`src/rtl/regfile_sb_if.sv`:
```
// Register-file bus: two write ports, issue strobe, NRD read ports and the pending vector.
interface regfile_sb_if #(
    parameter int DWIDTH = 32,
    parameter int NREGS  = 32,
    parameter int NRD    = 2
);
    localparam int AW = $clog2(NREGS);

    logic                  WEN0;
    logic [AW-1:0]         wsel0;
    logic [DWIDTH-1:0]     wdat0;
    logic                  WEN1;
    logic [AW-1:0]         wsel1;
    logic [DWIDTH-1:0]     wdat1;
    logic                  iss;
    logic [AW-1:0]         isel;
    logic [NRD*AW-1:0]     rsel;
    logic [NRD*DWIDTH-1:0] rdat;
    logic [NRD-1:0]        rbusy;
    logic [NREGS-1:0]      pend;

    modport master (
        output WEN0, wsel0, wdat0, WEN1, wsel1, wdat1, iss, isel, rsel,
        input  rdat, rbusy, pend
    );

    modport slave (
        input  WEN0, wsel0, wdat0, WEN1, wsel1, wdat1, iss, isel, rsel,
        output rdat, rbusy, pend
    );
endinterface

```
`src/rtl/regfile_sb.sv`:
```
// Two-write, NRD-read register file with a per-register pending scoreboard.
// Register 0 is hard-wired to zero and can never be pending.
module regfile_sb_rdport #(
    parameter int DWIDTH = 32,
    parameter int NREGS  = 32,
    parameter int BYPASS = 1,
    localparam int AW    = $clog2(NREGS)
) (
    input  logic                          i_rst_n,
    input  logic [NREGS-1:0][DWIDTH-1:0]  i_regs,
    input  logic [NREGS-1:0]              i_pend,
    input  logic [AW-1:0]                 i_rsel,
    input  logic                          i_we0,
    input  logic [AW-1:0]                 i_wsel0,
    input  logic [DWIDTH-1:0]             i_wdat0,
    input  logic                          i_we1,
    input  logic [AW-1:0]                 i_wsel1,
    input  logic [DWIDTH-1:0]             i_wdat1,
    input  logic                          i_iss,
    input  logic [AW-1:0]                 i_isel,
    output logic [DWIDTH-1:0]             o_rdat,
    output logic                          o_rbusy
);
    logic w_hit0, w_hit1, w_iss_hit;

    always_comb begin
        w_hit0    = i_we0 && (i_wsel0 == i_rsel);
        w_hit1    = i_we1 && (i_wsel1 == i_rsel);
        w_iss_hit = i_iss && (i_isel == i_rsel);
        o_rdat    = i_regs[i_rsel];
        o_rbusy   = i_pend[i_rsel];
        if (BYPASS != 0) begin
            if (w_hit1)      o_rdat = i_wdat1;
            else if (w_hit0) o_rdat = i_wdat0;
            // A completing write frees the register unless a new producer issues to it now.
            if ((w_hit0 || w_hit1) && !w_iss_hit) o_rbusy = 1'b0;
        end
        if (!i_rst_n) begin
            o_rdat  = '0;
            o_rbusy = 1'b0;
        end
    end
endmodule

module regfile_sb #(
    parameter int DWIDTH = 32,
    parameter int NREGS  = 32,
    parameter int NRD    = 2,
    parameter int BYPASS = 1
) (
    input  logic         CLK,
    input  logic         nRST,
    regfile_sb_if.slave  bus
);
    localparam int AW = $clog2(NREGS);

    logic [NREGS-1:0][DWIDTH-1:0] r_regs;
    logic [NREGS-1:0]             r_pend;
    logic [NREGS-1:0]             w_pend_nxt;
    logic                         w_we0, w_we1, w_iss;
    logic [NRD-1:0][DWIDTH-1:0]   w_rdat;
    logic [NRD-1:0]               w_rbusy;

    // Writes and issues to register 0 are dropped here, so every consumer sees them as no-ops.
    assign w_we0 = bus.WEN0 && (bus.wsel0 != '0);
    assign w_we1 = bus.WEN1 && (bus.wsel1 != '0);
    assign w_iss = bus.iss  && (bus.isel  != '0);

    always_comb begin
        w_pend_nxt = r_pend;
        if (w_we0) w_pend_nxt[bus.wsel0] = 1'b0;
        if (w_we1) w_pend_nxt[bus.wsel1] = 1'b0;
        if (w_iss) w_pend_nxt[bus.isel]  = 1'b1;
        w_pend_nxt[0] = 1'b0;
    end

    always_ff @(posedge CLK or negedge nRST) begin
        if (!nRST) begin
            r_regs <= '0;
            r_pend <= '0;
        end else begin
            if (w_we0) r_regs[bus.wsel0] <= bus.wdat0;
            if (w_we1) r_regs[bus.wsel1] <= bus.wdat1;
            r_pend <= w_pend_nxt;
        end
    end

    genvar k;
    generate
        for (k = 0; k < NRD; k++) begin : g_rd
            regfile_sb_rdport #(
                .DWIDTH (DWIDTH),
                .NREGS  (NREGS),
                .BYPASS (BYPASS)
            ) u_rd (
                .i_rst_n (nRST),
                .i_regs  (r_regs),
                .i_pend  (r_pend),
                .i_rsel  (bus.rsel[k*AW +: AW]),
                .i_we0   (w_we0),
                .i_wsel0 (bus.wsel0),
                .i_wdat0 (bus.wdat0),
                .i_we1   (w_we1),
                .i_wsel1 (bus.wsel1),
                .i_wdat1 (bus.wdat1),
                .i_iss   (w_iss),
                .i_isel  (bus.isel),
                .o_rdat  (w_rdat[k]),
                .o_rbusy (w_rbusy[k])
            );
        end
    endgenerate

    assign bus.rdat  = w_rdat;
    assign bus.rbusy = w_rbusy;
    assign bus.pend  = r_pend;
endmodule

```
`src/flat_wrapper.sv`:
```
// flat-port wrapper written by rule: the top's interface ports become plain ports
module regfile_sb_flat 
#(
    parameter int DWIDTH = 32,
    parameter int NREGS  = 32,
    parameter int NRD    = 2,
    parameter int BYPASS = 1
)
  (CLK, nRST, bus_WEN0, bus_wsel0, bus_wdat0, bus_WEN1, bus_wsel1, bus_wdat1, bus_iss, bus_isel, bus_rsel, bus_rdat, bus_rbusy, bus_pend);
  regfile_sb_if #(.DWIDTH(DWIDTH), .NREGS(NREGS), .NRD(NRD)) bus_i ();
  input  logic CLK;
  input  logic nRST;
  input wire logic [$bits(bus_i.WEN0)-1:0] bus_WEN0;
  input wire logic [$bits(bus_i.wsel0)-1:0] bus_wsel0;
  input wire logic [$bits(bus_i.wdat0)-1:0] bus_wdat0;
  input wire logic [$bits(bus_i.WEN1)-1:0] bus_WEN1;
  input wire logic [$bits(bus_i.wsel1)-1:0] bus_wsel1;
  input wire logic [$bits(bus_i.wdat1)-1:0] bus_wdat1;
  input wire logic [$bits(bus_i.iss)-1:0] bus_iss;
  input wire logic [$bits(bus_i.isel)-1:0] bus_isel;
  input wire logic [$bits(bus_i.rsel)-1:0] bus_rsel;
  output wire logic [$bits(bus_i.rdat)-1:0] bus_rdat;
  output wire logic [$bits(bus_i.rbusy)-1:0] bus_rbusy;
  output wire logic [$bits(bus_i.pend)-1:0] bus_pend;
  assign bus_i.WEN0 = bus_WEN0;
  assign bus_i.wsel0 = bus_wsel0;
  assign bus_i.wdat0 = bus_wdat0;
  assign bus_i.WEN1 = bus_WEN1;
  assign bus_i.wsel1 = bus_wsel1;
  assign bus_i.wdat1 = bus_wdat1;
  assign bus_i.iss = bus_iss;
  assign bus_i.isel = bus_isel;
  assign bus_i.rsel = bus_rsel;
  assign bus_rdat = bus_i.rdat;
  assign bus_rbusy = bus_i.rbusy;
  assign bus_pend = bus_i.pend;
  regfile_sb #(.DWIDTH(DWIDTH), .NREGS(NREGS), .NRD(NRD), .BYPASS(BYPASS)) u_core (.CLK(CLK), .nRST(nRST), .bus(bus_i));
endmodule
```
`config.mk`:
```
export PLATFORM = ihp-sg13g2
export DESIGN_NAME = regfile_sb_flat
export DESIGN_NICKNAME = d
export VERILOG_FILES = /design/src/rtl/regfile_sb_if.sv /design/src/rtl/regfile_sb.sv /design/src/flat_wrapper.sv
export SDC_FILE = /design/constraint.sdc
export NUM_CORES = 2
export LEC_CHECK = 0
export ABC_AREA = 1
export BUFFER_PORTS_ARGS = -buffer_cell sg13g2_buf_2
export CAP_MARGIN = 10
export CORE_ASPECT_RATIO = 0.7
export CORE_MARGIN = 25
export CORE_UTILIZATION = 35
export CTS_CLUSTER_SIZE = 4
export DETAILED_ROUTE_END_ITERATION = 10
export GPL_ROUTABILITY_DRIVEN = 0
export GPL_TIMING_DRIVEN = 1
export PLACE_DENSITY = 0.48
export SKIP_CTS_REPAIR_TIMING = 1
export SLEW_MARGIN = 5
export SYNTH_ARGS = -nofsm -noshare
export SYNTH_HDL_FRONTEND = slang
export SYNTH_HIERARCHICAL = 1
export SYNTH_SLANG_ARGS = --single-unit
```
`constraint.sdc`:
```
create_clock -name CLK -period 1.37 [get_ports CLK]
set_input_delay 0.137 -clock CLK [delete_from_list [all_inputs] [get_ports CLK]]
set_output_delay 0.137 -clock CLK [all_outputs]
set_load 0.05 [all_outputs]
```
==> results.sh <==
export IMPL_status="finished, violations left"
export IMPL_violations_in_the_final_reports="negative setup slack"
export IMPL_maxCapViolCount=0
export IMPL_drc_errors=0
export IMPL_postLayoutCellArea_um2=194600
export IMPL_grt_start_max_net_pins=9
export IMPL_die_area_um2=498600
export IMPL_cpPeakStageDelay_ns=0.20
export IMPL_ys_seq_elements=1023
export IMPL_placement_rows=144
export IMPL_setup_viol=103
export IMPL_critical_path_top_delay_family="buffers and inverters"
export IMPL_coreArea_um2=425900
export IMPL_detail_route_first_pass_iterations=5
export IMPL_peak_supply_drop_mv=73.20
export IMPL_setup_ws_ns=-0.8310
export IMPL_final_hold_viol_count=0
export IMPL_timing_slew_headroom_pct=81.07
export IMPL_setup_worst_path_start_class="register"
export IMPL_timing_hold_worst_class="input pin to register"
export IMPL_post_place_cells=14300
export IMPL_maxSlewViolCount=0
export IMPL_start_util_pct=35.30
export IMPL_clk_pin_slew_worst_setup_hold_paths_ns=0.02
export IMPL_power_density_nw_per_um2=646.5
export IMPL_dominantRegCellSynth="dfrbpq_1"
export IMPL_avgRoutedWirePerCell_um=41.30
export IMPL_critical_path_endpoint_type="register"
export IMPL_clock_h_tree_levels=6
export IMPL_instances_no_fill=14750
export IMPL_die_x_um=833.3
export IMPL_design_final_nets=14840
export IMPL_worstSkewPairLatency_ns=0.43
export IMPL_finalWorstPathRequiredPeriod_ns=2.201
export IMPL_critical_path_max_fanout=3
export IMPL_synth_top_cells_by_area="dfrbpq_1 (33%), nand2_1 (18%), nand3_1 (12%)"
export IMPL_grt_antenna_before_repair=4
export IMPL_post_place_ws_ns=-1.360
export IMPL_finalCritPeriodShare_pct=160.7
export IMPL_dieHeight_um=598.3
export IMPL_clock_skew_ns=0
export IMPL_vias=97880
export IMPL_design_portCount=192
export IMPL_worstSetupPathType="register to register"
export IMPL_tightest_slew_ns=0.4748
export IMPL_synthesis_yosys_warnings=6
export IMPL_avgViaCountPerCell=6.637
export IMPL_syn_avg_cell_area_um2=12.42
export IMPL_synth_top_cell_by_area="dfrbpq_1"
export IMPL_drt_iter0_markers=8341
export IMPL_postRouteWirelength_mm=608.9
export IMPL_post_layout_total_power_mw=125.8
export IMPL_dpl_cell_area_um2=174600
export IMPL_ys_types=35
export IMPL_postSynthCellCount=12100
export IMPL_cp_num_buf_inv=25
export IMPL_synth_top_cells_by_count="nand2_1 (3717), nand3_1 (1958), a21oi_1 (1214)"
export IMPL_grt_first_pass_wirelength_mm=830.4
export IMPL_drive_gt1_share_pct=20.36
export IMPL_dp_hpwl_mm=497.0
export IMPL_globalRoute_totalOverflow=0
export IMPL_tritoncts_num_buffers=329
export IMPL_tritoncts="built"
export IMPL_static_leakage_power_nw=15920
export IMPL_fanout_violations=0
export IMPL_cp_slowest_cell="dfrbpq_2"
export IMPL_synth_largest_type_area_fraction_pct=33.34
export IMPL_cp_required_ns=1.68
export IMPL_worstPathArrival_ns=2.52
export IMPL_tap_cell_count=0
export IMPL_grt_setup_unrepaired="true"
export IMPL_critPathMostFrequentCell="buf_1"
export IMPL_layout_core_utilization_pct=45.69
export IMPL_cts_sinks=1023
export IMPL_vias_in_the_first_global_route=92970
export IMPL_seq_area_frac_synth_pct=33.34
export IMPL_syn_area_um2=150300
export IMPL_synth_most_common_cell="nand2_1"
export IMPL_ant_nets=0
export IMPL_area_growth_pct=29.44
export IMPL_grt_use_total_pct=15.00
export IMPL_clock_tree_buffer_depth=4
export IMPL_fmax_mhz=454.3
export IMPL_cts_root_buffer="buf_16"
export IMPL_placement_io_buffers=190
-- worst reg2reg max path: cells and delay by family, from the launching register on --
kind          cells  stage delay, ns
buf+inv          25            1.79
flops             1            0.20
simple gates      2            0.09
-- worst paths after layout --
path / end / startpoint / depth (start not counted) / slack [ns]
setup reg to reg: u_core/r_regs[361] / u_core/r_regs[361] / 27 / -0.83
max in group asynchronous: u_core/r_regs[944] / nRST / 7 / 0.26
hold reg to reg: u_core/r_regs[600] / u_core/r_regs[600] / 2 / 0.30
hold / removal: u_core/r_regs[1004] / bus_wdat0[12] / 6 / 0.12
setup / recovery: u_core/r_regs[361] / u_core/r_regs[361] / 27 / -0.83
min in group asynchronous: u_core/r_regs[191] / nRST / 3 / 0.33
-- metal layers --
layer   wire, µm  track usage, %
Metal5      6038          0.3264
Metal4     44670           1.628
Metal3    303300           27.71
Metal2    254900           30.57
-- state kept, by name, indices dropped and copies added, names as in the netlist --
signal           cells
u_core/bus.pend     31
u_core/r_regs      992
-- placed cells by master, fill, tap and decap left out, types with 6 or more instances in the layout --
| cell type | instances |
|---|---|
| nand3b_1 | 36 |
| o21ai_1 | 213 |
| buf_2 | 716 |
| inv_1 | 257 |
| inv_4 | 14 |
| inv_8 | 9 |
| dlygate4sd3_1 | 34 |
| a21oi_1 | 1107 |
| buf_1 | 1422 |
| nand2_1 | 3626 |
| nand3_1 | 1958 |
| nor3_1 | 653 |
| nand2b_1 | 426 |
| xnor2_1 | 6 |
| a22oi_1 | 10 |
| nor2_1 | 1045 |
| nor3_2 | 14 |
| buf_4 | 547 |
| a21oi_2 | 115 |
| inv_2 | 30 |
| tielo | 67 |
| nand2_2 | 197 |
| nor2_2 | 41 |
| nand4_1 | 13 |
| dfrbpq_2 | 206 |
| buf_8 | 606 |
| and2_1 | 33 |
| dfrbpq_1 | 817 |
| buf_16 | 499 |
-- final cells by class --
type                    instances  area [µm²]
fillers                     26300      231300
multi-input cells            9520       79380
flip-flops and latches       1023       50490
repair buffers               3495       47320
clock buffers                 329       14920
inverters                     310        1961
tie cells                      67       486.3
clock inverters                 1       5.443
diodes                          1       5.443
-- kinds of logic after synthesis --
group           Yosys count  synth area share (%)
compound gates         1451                 8.815
xor+xnor                 10               0.09656
buf+inv                1560                 14.50
flops                  1023                 33.34
mux                       4               0.04828
other cells               1              0.004828
simple gates           8055                 43.19
-- through the flow --
stage	hold WS (ns)	setup TNS (ns)
5_1_grt	0.0008243	-45.12
2_1_floorplan	0.2340	0
3_5_place_dp	0.2940	-354.69
3_3_place_gp	0.2914	-300.93
4_1_cts	-0.2520	-57.05
6_report	0.1219	-34.33
-- where the power goes --
part	switching, mW	internal [mW]
registers	4.81	50.2
clock network	14.2	34.8
logic	11.9	9.88
total	30.9	94.8
(Power assumes the default switching activity.)
